==> src/rtl/hls_ctrl_pkg.sv <==
// Shared definitions for HLS ap_ctrl_hs sequencers: state encoding and
// default sizing of iteration counters, flush length and watchdog.
package hls_ctrl_pkg;

  typedef enum logic [2:0] {
    S_RESET = 3'd0,
    S_FLUSH = 3'd1,
    S_IDLE  = 3'd2,
    S_RUN   = 3'd3,
    S_DRAIN = 3'd4
  } hls_state_e;

  localparam int CNT_W_DEF      = 11;
  localparam int RST_CYCLES_DEF = 4;
  localparam int FLUSH_CNT_DEF  = 20;
  localparam int WDOG_W_DEF     = 16;

endpackage

==> src/rtl/hls_wdog.sv <==
// Saturating progress watchdog: counts enabled cycles since the last clear
// and flags expiry once the counter reaches all-ones.
module hls_wdog #(
  parameter int WDOG_W = 16
) (
  input  logic clk_i,
  input  logic rst_ni,
  input  logic clr_i,
  input  logic en_i,
  output logic expired_o
);

  localparam logic [WDOG_W-1:0] MAX = '1;

  logic [WDOG_W-1:0] cnt_q, cnt_d;

  always_comb begin
    cnt_d = cnt_q;
    if (clr_i) begin
      cnt_d = '0;
    end else if (en_i && (cnt_q != MAX)) begin
      cnt_d = cnt_q + 1'b1;
    end
  end

  always_ff @(posedge clk_i or negedge rst_ni) begin
    if (!rst_ni) begin
      cnt_q <= '0;
    end else begin
      cnt_q <= cnt_d;
    end
  end

  assign expired_o = (cnt_q == MAX);

endmodule

==> src/rtl/hls_ap_seq.sv <==
// Sequencer for an ap_ctrl_hs HLS core: post-reset flush, host-requested
// N-iteration runs, abort handling and stall recovery via a watchdog.
module hls_ap_seq
  import hls_ctrl_pkg::*;
#(
  parameter int CNT_W      = CNT_W_DEF,
  parameter int RST_CYCLES = RST_CYCLES_DEF,
  parameter int FLUSH_CNT  = FLUSH_CNT_DEF,
  parameter int WDOG_W     = WDOG_W_DEF
) (
  input  logic             ap_clk,
  input  logic             ap_rst_n,
  input  logic             soft_reset,
  input  logic             start,
  input  logic             abort,
  input  logic [CNT_W-1:0] num_iter,
  input  logic             hls_ap_ready,
  input  logic             hls_ap_done,
  input  logic             hls_ap_idle,
  output logic             hls_ap_start,
  output logic             hls_rst,
  output logic             flush_active,
  output logic             fifo_out_rst,
  output logic             idle,
  output logic             done_sticky,
  output logic             timeout_sticky,
  output logic [CNT_W-1:0] iter_count
);

  localparam int RC_W = $clog2(RST_CYCLES + 1);
  localparam int FL_W = $clog2(FLUSH_CNT + 1);

  hls_state_e       state_q, state_d;
  logic [RC_W-1:0]  rc_q, rc_d;
  logic [FL_W-1:0]  fl_q, fl_d;
  logic [CNT_W-1:0] iter_q, iter_d;
  logic [CNT_W-1:0] num_q, num_d;
  logic             done_q, done_d;
  logic             tmo_q, tmo_d;
  logic             fifo_q, fifo_d;
  logic             wd_en, wd_clr, wd_exp;
  logic             abortable;

  assign wd_en     = (state_q == S_FLUSH) || (state_q == S_RUN) || (state_q == S_DRAIN);
  assign abortable = wd_en;
  assign wd_clr    = !wd_en || (state_d != state_q) || hls_ap_ready || hls_ap_done;

  hls_wdog #(
    .WDOG_W (WDOG_W)
  ) u_wdog (
    .clk_i     (ap_clk),
    .rst_ni    (ap_rst_n),
    .clr_i     (wd_clr),
    .en_i      (wd_en),
    .expired_o (wd_exp)
  );

  always_comb begin
    state_d = state_q;
    rc_d    = '0;
    fl_d    = '0;
    iter_d  = iter_q;
    num_d   = num_q;
    done_d  = done_q;
    tmo_d   = tmo_q;

    unique case (state_q)
      S_RESET: begin
        if (rc_q == RC_W'(RST_CYCLES - 1)) begin
          state_d = S_FLUSH;
        end else begin
          rc_d = rc_q + RC_W'(1);
        end
      end
      S_FLUSH: begin
        fl_d = fl_q;
        if (hls_ap_ready) begin
          if (fl_q == FL_W'(FLUSH_CNT - 1)) begin
            state_d = S_IDLE;
          end else begin
            fl_d = fl_q + FL_W'(1);
          end
        end
      end
      S_IDLE: begin
        if (start) begin
          num_d  = num_iter;
          iter_d = '0;
          done_d = (num_iter == '0);
          if (num_iter != '0) begin
            state_d = S_RUN;
          end
        end
      end
      S_RUN: begin
        if (hls_ap_ready) begin
          iter_d = iter_q + CNT_W'(1);
          // Leaving RUN here drops hls_ap_start before a further iteration can launch.
          if ((iter_q + CNT_W'(1)) == num_q) begin
            state_d = S_DRAIN;
          end
        end
      end
      S_DRAIN: begin
        if (hls_ap_done || hls_ap_idle) begin
          state_d = S_IDLE;
          done_d  = 1'b1;
        end
      end
      default: state_d = S_RESET;
    endcase

    // Overrides in ascending priority: watchdog, abort, soft reset.
    if (wd_en && wd_exp) begin
      state_d = S_RESET;
      iter_d  = iter_q;
      done_d  = done_q;
      tmo_d   = 1'b1;
    end
    if (abortable && abort) begin
      state_d = S_RESET;
      iter_d  = iter_q;
      done_d  = done_q;
      tmo_d   = tmo_q;
    end
    if (soft_reset) begin
      state_d = S_RESET;
      rc_d    = '0;
      iter_d  = '0;
      done_d  = 1'b0;
      tmo_d   = 1'b0;
    end
  end

  assign fifo_d = (state_q == S_FLUSH) && (state_d == S_IDLE);

  always_ff @(posedge ap_clk or negedge ap_rst_n) begin
    if (!ap_rst_n) begin
      state_q <= S_RESET;
      rc_q    <= '0;
      fl_q    <= '0;
      iter_q  <= '0;
      num_q   <= '0;
      done_q  <= 1'b0;
      tmo_q   <= 1'b0;
      fifo_q  <= 1'b0;
    end else begin
      state_q <= state_d;
      rc_q    <= rc_d;
      fl_q    <= fl_d;
      iter_q  <= iter_d;
      num_q   <= num_d;
      done_q  <= done_d;
      tmo_q   <= tmo_d;
      fifo_q  <= fifo_d;
    end
  end

  assign hls_rst        = (state_q == S_RESET);
  assign hls_ap_start   = (state_q == S_FLUSH) || (state_q == S_RUN);
  assign flush_active   = (state_q == S_FLUSH);
  assign idle           = (state_q == S_IDLE);
  assign fifo_out_rst   = fifo_q;
  assign done_sticky    = done_q;
  assign timeout_sticky = tmo_q;
  assign iter_count     = iter_q;

endmodule

==> config.mk <==
export PLATFORM = asap7
export DESIGN_NAME = hls_ap_seq
export DESIGN_NICKNAME = d
export VERILOG_FILES = /design/src/rtl/hls_ctrl_pkg.sv /design/src/rtl/hls_wdog.sv /design/src/rtl/hls_ap_seq.sv
export SDC_FILE = /design/constraint.sdc
export NUM_CORES = 1
export LEC_CHECK = 0
export BUFFER_PORTS_ARGS = -buffer_cell BUFx2_ASAP7_75t_R
export CAP_MARGIN = 30
export CELL_PAD_IN_SITES_DETAIL_PLACEMENT = 0
export CELL_PAD_IN_SITES_GLOBAL_PLACEMENT = 1
export CORE_UTILIZATION = 42
export CORNER = WC
export DETAILED_ROUTE_END_ITERATION = 7
export GPL_TIMING_DRIVEN = 0
export PLACE_DENSITY_LB_ADDON = 0.12
export SYNTH_ARGS = -nofsm -noshare
export SYNTH_HDL_FRONTEND = slang
export SYNTH_SLANG_ARGS = --single-unit
==> constraint.sdc <==
# times in ps, capacitances in fF
create_clock -name ap_clk -period 1505 [get_ports ap_clk]
set_input_delay 451.5 -clock ap_clk [delete_from_list [all_inputs] [get_ports ap_clk]]
set_output_delay 451.5 -clock ap_clk [all_outputs]
set_load 5 [all_outputs]
# ---- Word level (Yosys, flattened, before mapping)
# Index checks and enable logic that the tools add are counted.
dict set report classes {
  add_sub_neg 4
  n_eq_ne 18
  n_mux 35
  n_reduce_logical 23
}
# cell count
set op_table {}
lappend op_table {{11-bit two-way mux} 5}
lappend op_table {{3-bit two-way mux} 14}
lappend op_table {{16-bit two-way mux} 2}
lappend op_table {{11-bit one-hot mux with 2 select lines} 1}
lappend op_table {{16-bit by 1-bit adder with 16-bit output (second input constant)} 1}
lappend op_table {{16-bit equality test (second input constant)} 1}
lappend op_table {{16-bit != test (second input constant)} 1}
lappend op_table {{5-bit two-way mux} 3}
lappend op_table {{3-bit one-hot mux with 5 select lines} 1}
lappend op_table {{3-bit by 2-bit equality test with 1-bit output (second input constant)} 4}
lappend op_table {{11-bit by 1-bit adder with 11-bit output (second input constant)} 1}
lappend op_table {{11-bit equality test} 1}
lappend op_table {{11-bit zero test} 1}
lappend op_table {{11-bit nonzero test} 1}
lappend op_table {{5-bit AND reduction} 2}
lappend op_table {{1-bit two-way mux} 8}
lappend op_table {{2-bit != test (second input constant)} 4}
lappend op_table {{1-bit logical OR} 6}
lappend op_table {{3-bit != test (second input constant)} 2}
lappend op_table {{2-bit AND reduction} 3}
lappend op_table {{3-bit nonzero test} 2}
lappend op_table {{5-bit by 1-bit adder with 5-bit output (second input constant)} 1}
lappend op_table {{5-bit equality test (second input constant)} 1}
lappend op_table {{1-bit logical AND} 4}
lappend op_table {{9 further kinds} 10}
dict set report totals {
  register_bits 52
  in_bits 19
  output_inout_bits 18
}

# ---- Depth between registers and ports, before layout
# Gate-level depths: netlist of the first run.
dict set report logic_depth {
  word_depth 13
  ltp_mapped 11
}

# ---- Cells and area by module
# From an unflattened synthesis of the first run, not the netlist that was laid out.
dict set report unflattened {
  cells_unflattened 332
  area_unflattened_um2 46.102
}
# mod instances cells_each area_each_um2 seq_area_each_um2
set modules_own_cells {}
lappend modules_own_cells {hls_ap_seq 1 242 32.834 13.647}
lappend modules_own_cells {hls_wdog 1 90 13.268 6.065}

# ---- Worst setup path after synthesis of the first run
# OpenSTA, ideal clock, no wires.
dict set report synth_timing {
  kind {input to register}
  startpoint {input soft_reset}
  endpoint {register u_wdog.cnt_q[11]}
  t_arrival_ps 820.1
  setup_slack_ps 649.9
  stages 10
  path_buffers 3
  cell_sequence {BUFx2 INVx1 OA21x2 OA21x2 BUFx6f OR2x2 OA211x2 AND3x1 BUFx6f AND3x2}
}
dict set report synth_between {
  elab_chain_cells 6
  word_cells_on_any_way 7
  cone_classes {eq/ne (1); mux (2); reduce/logical (4)}
}
# element line
set synth_lines {}
lappend synth_lines {{from (decl)} hls_ap_seq.sv:13} ;# input logic soft_reset,
lappend synth_lines {{3-bit two-way mux} hls_ap_seq.sv:126} ;# if (soft_reset) begin
lappend synth_lines {{3-bit != test} hls_ap_seq.sv:46} ;# assign wd_clr = !wd_en || (state_d != state_q) || hls_ap_ready || hls_ap_done;
lappend synth_lines {{1-bit logical OR (3 in series)} hls_ap_seq.sv:46}
lappend synth_lines {{16-bit two-way mux} hls_wdog.sv:19} ;# if (clr_i) begin
lappend synth_lines {{named net u_wdog.cnt_d[11]} hls_wdog.sv:15} ;# logic [WDOG_W-1:0] cnt_q, cnt_d;
lappend synth_lines {{to (signal assigned)} hls_wdog.sv:30} ;# cnt_q <= cnt_d;
lappend synth_lines {{to (decl)} hls_wdog.sv:15}
# The timed path passes the listed nets, and every way through them passes these cells.
# A chain may end at the register's enable or synchronous reset.

# ---- Worst setup path in the final report of the first run
dict set report layout_timing {
  startpoint {register state_q[2]}
  endpoint {output idle}
}
dict set report layout_between {
  elab_chain_cells 1
}
# element line
set layout_lines {}
lappend layout_lines {{from (decl)} hls_ap_seq.sv:33} ;# hls_state_e state_q, state_d;
lappend layout_lines {{from (signal assigned)} hls_ap_seq.sv:148} ;# state_q <= state_d;
lappend layout_lines {{3-bit by 2-bit equality test with 1-bit output} hls_ap_seq.sv:162} ;# assign idle = (state_q == S_IDLE);
lappend layout_lines {{to (decl)} hls_ap_seq.sv:24} ;# output logic idle,
# No other way between the ends.

==> impl_metrics.toml, run 1 <==
[run_status]
status = "completed"

[worst_setup_path]
critPathMaxFanout = 10
critPathKind = "register to output pin"
worstPathArrival_ps = 437
end_kind = "output pin"
slowest_delay_ps = 95
required_ps = 1054
cp_cell_sequence = "BUFx2 > INVx1 > OR3x1 > INVx1 > BUFx2"
start_kind = "register"
cpMaxStageDelayCell = "DFFASRHQNx1"

[floorplanning]
dieArea_um2 = 156
die_w_um = 12.5
fp.dieH_um = 12.5
initial_core_util_pct = 43.2
fp.coreArea_um2 = 107
rows = 38
ios = 37

[cts]
cts.clk_slew.worst_paths_ps = 68
cts_setup_buffers = 0
cts_buffers = 5
htree_levels = 2
clock-root-buffer = "BUFx2"
ctsLongestPathBuffers = 2
cts_tree = "done"
ctsHoldBuffers = 0
cts_resized = 0
insertion_delay_ps = 88
cts_sinks = 52

[power]
p_seq_share_pct = 45.1
power.leakage_nw = 624
combPwrFrac_pct = 17.4
finalPower_uw = 43.0
clkPwrFrac_pct = 37.5
switching_share_pct = 33.5
peakVddDrop_v = 0.000299
power.internal_uw = 28.0
p_per_area_mw_per_mm2 = 791
p_sw_uw = 14.4

[placed_design]
dp_cells = 491
io_buffers = 34
dpl.hpwl_um = 696
gp_congestion = 0.529

[cells_and_area]
multiInputGateArea_um2 = 23.1
regArea_um2 = 19.7
layout-drive-gt1-share_pct = 32.5
final_util_pct = 50.9
nets = 441
antenna_cells = 0
area_growth_pct = 17.7
n_fill_cell = 590
fin_cells = 498

[synth]
syn_area_per_cell_um2 = 0.141
synth.yosys.warnings = 1
synthArstFlopShare_pct = 100
yosysUniqueCellTypes = 33
synthFlopType = "DFFASRHQNx1"
synth.yosys.seq_area_share_pct = 42.6
synth.area.top_cells = "DFFASRHQNx1, AO21x1, XOR2x2"
ys_ff_latch = 52
post-synth-top-count-cell = "DFFASRHQNx1"
yosys.area.top_type_share_pct = 42.6
synth_top_area_cell = "DFFASRHQNx1"
syn_inst = 328
syn-cell-area_um2 = 46.2
synth_commonest_cells = "DFFASRHQNx1, INVx1, AO21x1"

[global_route]
grt_pass1_vias = 3163
track_usage_pct = 7.45
grt.overflow.total = 0
grt_start_max_net_pins = 21
grt_pass1_wl_um = 1490

[sta]
grt_setup_unrepaired = "false"
fin_setup_tns_ps = 0
setup_viol = 0
max_freq_mhz = 1130
slew_violations = 0
worst-slew-pin-transition_ps = 92.2
skew_ps = 9.51
timing.final.crit_share_pct = 59.0
timing.slew.headroom_pct = 71.2
min_period_ps = 889
hold_violations = 0

[routing]
post_drt_wl_per_cell_um = 1.81
routed_wl_um = 902
vias = 3294
initialDrtViolationCount = 64
viasPerCell = 6.61
drc = 0
drtAntennaViolNets = 0
firstDrtPassIters = 3

[run]
cap_violations = 0

[worst_hold_path]
min_path_type = "register to register"
[path summary, 6_finish.rpt]
kind,from,to,slack (ps),cells after the start
worst max-delay path,state_q[2]$_DFF_PN0_,idle,616,5
worst min-delay path,timeout_sticky$_DFFE_PN0P_,timeout_sticky$_DFFE_PN0P_,84,1
worst max register to register,u_wdog.cnt_q[0]$_DFF_PN0_,u_wdog.cnt_q[11]$_DFF_PN0_,774,11
worst min register to register,timeout_sticky$_DFFE_PN0P_,timeout_sticky$_DFFE_PN0P_,84,1
max in group asynchronous,ap_rst_n,state_q[0]$_DFF_PN0_,1024,3
min in group asynchronous,ap_rst_n,rc_q[1]$_DFF_PN0_,352,1
[critical path: cells and delay by family (launching register included)]
kind / cells / cell delay [ps]
and+or+nand+nor: 1 / 56
buffers and inverters: 4 / 196
DFF: 1 / 95
[per-stage QoR]
stage | instance area, um2 | hold WS [ps] | setup slack, ps
3_5_place_dp | 53.7 | 88.2 | 611
3_3_place_gp | 53.1 | 91.0 | 615
6_report | 54.4 | 84.1 | 616
4_1_cts | 54.4 | 85.9 | 612
2_1_floorplan | 48.4 | 81.5 | 650
5_1_grt | 54.4 | 89.7 | 594
[power groups by stage]
stage               logic (mW)  registers (mW)  clock network (mW)
floorplan              0.00495          0.0200                   0
detailed placement     0.00745          0.0200                   0
global route           0.00793          0.0194              0.0173
global placement       0.00706          0.0200                   0
finish                 0.00748          0.0194              0.0161
CTS                    0.00747          0.0194              0.0166
[flip-flops by register name (all words and copies together) (netlist names)]
signal and count:
done_sticky 1, fifo_out_rst 1, fl_q 5, iter_count 11, num_q 11, rc_q 3, state_q 3, timeout_sticky 1
u_wdog.cnt_q 16
[cells by family (layout without fill, tap and decap cells)]
group,count (synthesis),after routing,synth area share (%)
buffers and inverters,58,101,7.35
flip-flops,52,52,42.6
XOR/XNOR,18,18,6.25
other,1,52,0.0946
AND/OR/NAND/NOR,127,127,26.7
AO/OA/AOI/OAI,72,72,17.0
[per-layer routing]
layer	wire length [um]	share of wire (%)	global-route usage (%)
M3	441	49	14.8
M7	0	0	0
M5	26	2.9	1.95
M4	55	6.1	2.25
M2	379	42	17.4
M6	0	0	0
[layout by cell type (no fill, tap or decap), drive strengths merged, types with 2 or more instances in the layout]
master	n
AND5	4
AND3	22
AND2	17
NAND3	4
AO21	22
OA21	14
OR4	10
DFFASRHQN	52
OAI21	12
AO32	8
OR3	19
XNOR2	7
OA211	4
AND4	5
OR5	4
BUF	67
AOI21	6
AO221	2
NAND2	16
TIEHI	52
OR2	11
NOR2	14
XOR2	11
INV	34
[cell type report]
type                            count  share of cell area, %
Multi-Input combinational cell    217                   42.4
Buffer                             24                   3.51
Clock buffer                        7                   1.31
Tap cell                           76                   4.07
Timing Repair Buffer               36                   5.55
Inverter                           34                   2.73
Tie cell                           52                   4.18
Sequential cell                    52                   36.2
(Power assumes the default switching activity.)
==> run 2, diff against run 1 <==
==> constraint.sdc (replaced) <==
# times in ps, capacitances in fF
create_clock -name ap_clk -period 729 [get_ports ap_clk]
set_input_delay 218.7 -clock ap_clk [delete_from_list [all_inputs] [get_ports ap_clk]]
set_output_delay 218.7 -clock ap_clk [all_outputs]
set_load 5 [all_outputs]
==> impl_metrics.toml, run 2 (synthesis gave the netlist of run 1 again) <==
[run_status]
status = "completed"

[global_route]
grt.overflow.total = 0
grt_start_max_net_pins = 21
track_usage_pct = 7.45
grt_pass1_wl_um = 1490
grt_pass1_vias = 3163

[cells_and_area]
final_common_cell = "BUFx2"
largest-register = "u_wdog.cnt_q"
area_growth_pct = 19.0
layout-drive-gt1-share_pct = 33.7
largest_reg_flops = 16
design_area_um2 = 55.0
final_cell_mix = "BUFx2, DFFASRHQNx1, TIEHIx1"
antenna_cells = 0
nets = 449

[cts]
cts_setup_buffers = 0
cts_sinks = 52
cts_resized = 0
cts_buffers = 5
cts.clk_slew.worst_paths_ps = 71
clock-root-buffer = "BUFx2"
ctsHoldBuffers = 0
ctsLongestPathBuffers = 2
htree_levels = 2
cts_tree = "done"
insertion_delay_ps = 88

[floorplanning]
initial_core_util_pct = 43.2
dieArea_um2 = 156
fp.dieH_um = 12.5
die_w_um = 12.5
fp.coreArea_um2 = 107
ios = 37
rows = 38

[worst_hold_path]
min_to = "timeout_sticky$_DFFE_PN0P_"
min_from = "timeout_sticky$_DFFE_PN0P_"
hold_depth = 1
min_path_type = "register to register"

[sta]
hold_violations = 0
timing.final.crit_share_pct = 96.8
max_freq_mhz = 1420
skew_ps = 9.01
timing.slew.headroom_pct = 71.4
slew_violations = 0
setup_viol = 0
whs_ps = 84.0
min_period_ps = 706
worst-slew-pin-transition_ps = 91.6
fin_setup_tns_ps = 0
grt_setup_unrepaired = "false"

[placed_design]
dpl.hpwl_um = 696
io_buffers = 34
gp_congestion = 0.529
place_area_um2 = 53.7

[power]
p_per_area_mw_per_mm2 = 1610
power.leakage_nw = 637
peakVddDrop_v = 0.000621

[routing]
top_layer = "M5"
post_drt_wl_per_cell_um = 1.82
wl_m2_um = 384
viasPerCell = 6.63
drtAntennaViolNets = 0
routed_wl_um = 919
firstDrtPassIters = 3
vias = 3357
initialDrtViolationCount = 68
dr_wl_m4_um = 54
wl_m3_um = 455
drc = 0

[worst_setup_path]
reg2reg_depth = 11
r2r_end = "u_wdog.cnt_q[11]$_DFF_PN0_"
start_kind = "register"
end_kind = "register"
worstPathArrival_ps = 769
r2r_start = "u_wdog.cnt_q[3]$_DFF_PN0_"
rrSetupSlack_ps = 23
critPathMaxFanout = 10
critPathKind = "register to register"
required_ps = 792

[run]
cap_violations = 0
run 2: changes by cell type in the layout (fill, tap and decap cells not counted), sizes merged:
cell / change
BUF: +8
run 2: worst max-delay path, stage by stage, from the launching register on:
cell	delay [ps]
DFFASRHQNx1	118
OR5x1	77
BUFx3	39
OR4x1	74
OR4x1	84
OA21x2	52
BUFx6f	32
NAND2x1	16
OA211x2	53
AND3x1	50
BUFx6f	39
AND3x2	45
run 2: how the worst max path moves through the flow:
stage	startpoint	endpoint	slack, ps	cells past startpoint
after floorplan	u_wdog.cnt_q[0]$_DFF_PN0_	u_wdog.cnt_q[11]$_DFF_PN0_	54	11
after global placement	u_wdog.cnt_q[0]$_DFF_PN0_	u_wdog.cnt_q[6]$_DFF_PN0_	12	11
after detailed placement	u_wdog.cnt_q[0]$_DFF_PN0_	u_wdog.cnt_q[11]$_DFF_PN0_	9	11
after CTS	u_wdog.cnt_q[0]$_DFF_PN0_	u_wdog.cnt_q[11]$_DFF_PN0_	0.08	11
after global routing	u_wdog.cnt_q[3]$_DFF_PN0_	u_wdog.cnt_q[9]$_DFF_PN0_	0.3	11
final	u_wdog.cnt_q[3]$_DFF_PN0_	u_wdog.cnt_q[11]$_DFF_PN0_	23	11
run 2: layout make-up:
type,count,area [um2]
fillers,589,51.9
multi-input cells,217,23.1
clock buffers,7,0.714
well taps,76,2.22
inverters,34,1.49
tie cells,52,2.27
flip-flops and latches,52,19.7
repair buffers,44,3.60
plain buffers,24,1.91
run 2: power breakdown:
group / switching [mW] / leakage, nW / internal [mW]
clock: 0.0206 / 11.3 / 0.0128
sequential: 0.000505 / 102 / 0.0393
combinational: 0.00878 / 524 / 0.00574
total: 0.0299 / 637 / 0.0578
run 2: per-stage QoR:
stage | util [%] | worst slack, ps | cells | power [mW]
2_1_floorplan | - | 53.6 | 379 | 0.0510
3_3_place_gp | 49.7 | 12.4 | 489 | 0.0553
3_5_place_dp | 50.2 | 9.20 | 491 | 0.0561
4_1_cts | 50.9 | 0.0788 | 498 | 0.0891
5_1_grt | 51.4 | 0.263 | 506 | 0.0917
6_report | 51.4 | 23.3 | 506 | 0.0883
run 2: layer usage:
metal / track usage, % / vias up
M6: 0 / 0
M5: 1.95 / 0
M7: 0 / -
M1: - / 1277
M4: 2.25 / 27
M2: 17.4 / 1915
M3: 14.8 / 138
==> run 3, diff against run 2 <==
--- a/config.mk
+++ b/config.mk
@@ -13,7 +13,7 @@
 export CORNER = WC
 export DETAILED_ROUTE_END_ITERATION = 7
 export GPL_TIMING_DRIVEN = 0
-export PLACE_DENSITY_LB_ADDON = 0.12
+export PLACE_DENSITY_LB_ADDON = 0.1
 export SYNTH_ARGS = -nofsm -noshare
 export SYNTH_HDL_FRONTEND = slang
 export SYNTH_SLANG_ARGS = --single-unit
==> impl_metrics.toml, run 3 (synthesis gave the netlist of run 1 again) <==
[placed_design]
io_buffers = 34
dpl.hpwl_um = 695
post-place-ws_ps = 11.5
gp_congestion = 0.534

[worst_setup_path]
cpMaxStageDelayCell = "DFFASRHQNx1"
start_kind = "register"
r2r_start = "u_wdog.cnt_q[3]$_DFF_PN0_"
r2r_end = "u_wdog.cnt_q[11]$_DFF_PN0_"
rrSetupSlack_ps = 33
critPathMaxFanout = 10
end_kind = "register"
reg2reg_depth = 11
timing.critical_path.to = "u_wdog.cnt_q[11]$_DFF_PN0_"
critPathKind = "register to register"
worstPathArrival_ps = 760
slowest_delay_ps = 119
required_ps = 793
critical_path.startpoint = "u_wdog.cnt_q[3]$_DFF_PN0_"
cp_cell_sequence = "OR5x1 > BUFx3 > OR4x1 > OR4x1 > OA21x2 > BUFx6f > NAND2x1 > OA211x2 > AND3x1 > BUFx6f > AND3x2"

[power]
switching_share_pct = 34.4
p_sw_uw = 29.7
power.internal_uw = 56.0
finalPower_uw = 86.3
peakVddDrop_v = 0.000634
clkPwrFrac_pct = 36.8
p_per_area_mw_per_mm2 = 1580
power.leakage_nw = 628
combPwrFrac_pct = 16.9
p_seq_share_pct = 46.2

[cts]
cts_buffers = 5
insertion_delay_ps = 89
clock-root-buffer = "BUFx2"
cts_resized = 0
cts.clk_slew.worst_paths_ps = 69
htree_levels = 2
ctsHoldBuffers = 0
cts_sinks = 52
cts_tree = "done"
ctsLongestPathBuffers = 2

[routing]
vias = 3255
wl_m2_um = 389
firstDrtPassIters = 3
wl_m3_um = 438
drtAntennaViolNets = 0
post_drt_wl_per_cell_um = 1.80
routed_wl_um = 908
initialDrtViolationCount = 88
dr_wl_m4_um = 53
viasPerCell = 6.46
drc = 0

[cells_and_area]
nets = 446
largest-register = "u_wdog.cnt_q"
largest_reg_flops = 16
final_cell_mix = "BUFx2, DFFASRHQNx1, TIEHIx1"
final_common_cell = "BUFx2"
layout-drive-gt1-share_pct = 33.4
area_growth_pct = 18.1
antenna_cells = 0

[floorplanning]
ios = 37
dieArea_um2 = 156
fp.dieH_um = 12.5
rows = 38
die_w_um = 12.5
initial_core_util_pct = 43.2
fp.coreArea_um2 = 107

[global_route]
track_usage_pct = 7.50
grt_start_max_net_pins = 29
grt_pass1_wl_um = 1480
grt_pass1_vias = 3027
grt.overflow.total = 0

[sta]
timing.final.crit_share_pct = 95.5
setup_slack_ps = 33.0
grt_setup_unrepaired = "false"
min_period_ps = 696
setup_viol = 0
hold_violations = 0
skew_ps = 10.2
max_freq_mhz = 1440
worst-slew-pin-transition_ps = 129
slew_violations = 0
whs_ps = 87.3
fin_setup_tns_ps = 0
timing.slew.headroom_pct = 59.7

[worst_hold_path]
min_from = "timeout_sticky$_DFFE_PN0P_"
min_path_type = "register to register"

[run_status]
status = "completed"

[run]
cap_violations = 0
run 3: cell count changes in the layout (fill, tap and decap cells not counted):
cell     before  now
BUFx12f       2    0
BUFx16f       0    1
BUFx8         2    1
run 3: routing by layer:
layer / GRT usage (%) / share of wire [%] / up-vias
M7: 0 / 0 / -
M6: 0 / 0 / 0
M5: 2.25 / 2.9 / 0
M4: 2.36 / 5.8 / 26
M3: 14.2 / 48 / 116
M2: 18.1 / 43 / 1841
M1: - / - / 1272
run 3: cell type report:
type,count,area (um2)
Timing Repair Buffer,41,3.25
Inverter,34,1.49
Sequential cell,52,19.7
Multi-Input combinational cell,217,23.1
Tie cell,52,2.27
Clock buffer,8,0.685
Buffer,24,1.91
Tap cell,76,2.22
Fill cell,635,52.3
run 3: worst min path at each step:
stage	end	slack [ps]	cells past startpoint
2_1_floorplan	timeout_sticky$_DFFE_PN0P_	81	1
3_3_place_gp	timeout_sticky$_DFFE_PN0P_	91	1
3_5_place_dp	timeout_sticky$_DFFE_PN0P_	91	1
4_1_cts	timeout_sticky$_DFFE_PN0P_	89	1
5_1_grt	timeout_sticky$_DFFE_PN0P_	92	1
6_report	timeout_sticky$_DFFE_PN0P_	87	1
run 3: repair_timing:
action                     4_1_cts  5_1_grt
setup endpoints to repair        4        4
setup buffers                    1        5
pin swaps                        0        1
gates cloned                     0        0
run 3: worst max-delay path: cells and delay by family, from the launching register on:
family,cells,cell delay (ps)
buffers and inverters,3,109
AOI/OAI and AO/OA,2,102
DFF,1,119
and+or+nand+nor,6,338
run 3: power by group through the flow:
stage	registers (mW)	logic, mW	clock network [mW]
floorplan	0.0412	0.00974	0
CTS	0.0399	0.0147	0.0327
finish	0.0399	0.0146	0.0318
detailed placement	0.0413	0.0146	0
global route	0.0399	0.0156	0.0348
global placement	0.0413	0.0141	0
run 3: through the flow:
step / instance area (um2) / instances / utilization [%]
finish: 54.6 / 504 / 51.1
global route: 54.6 / 504 / 51.1
floorplan: 48.4 / 379 / -
detailed placement: 53.5 / 490 / 50.0
global placement: 53.1 / 489 / 49.7
CTS: 54.2 / 499 / 50.7
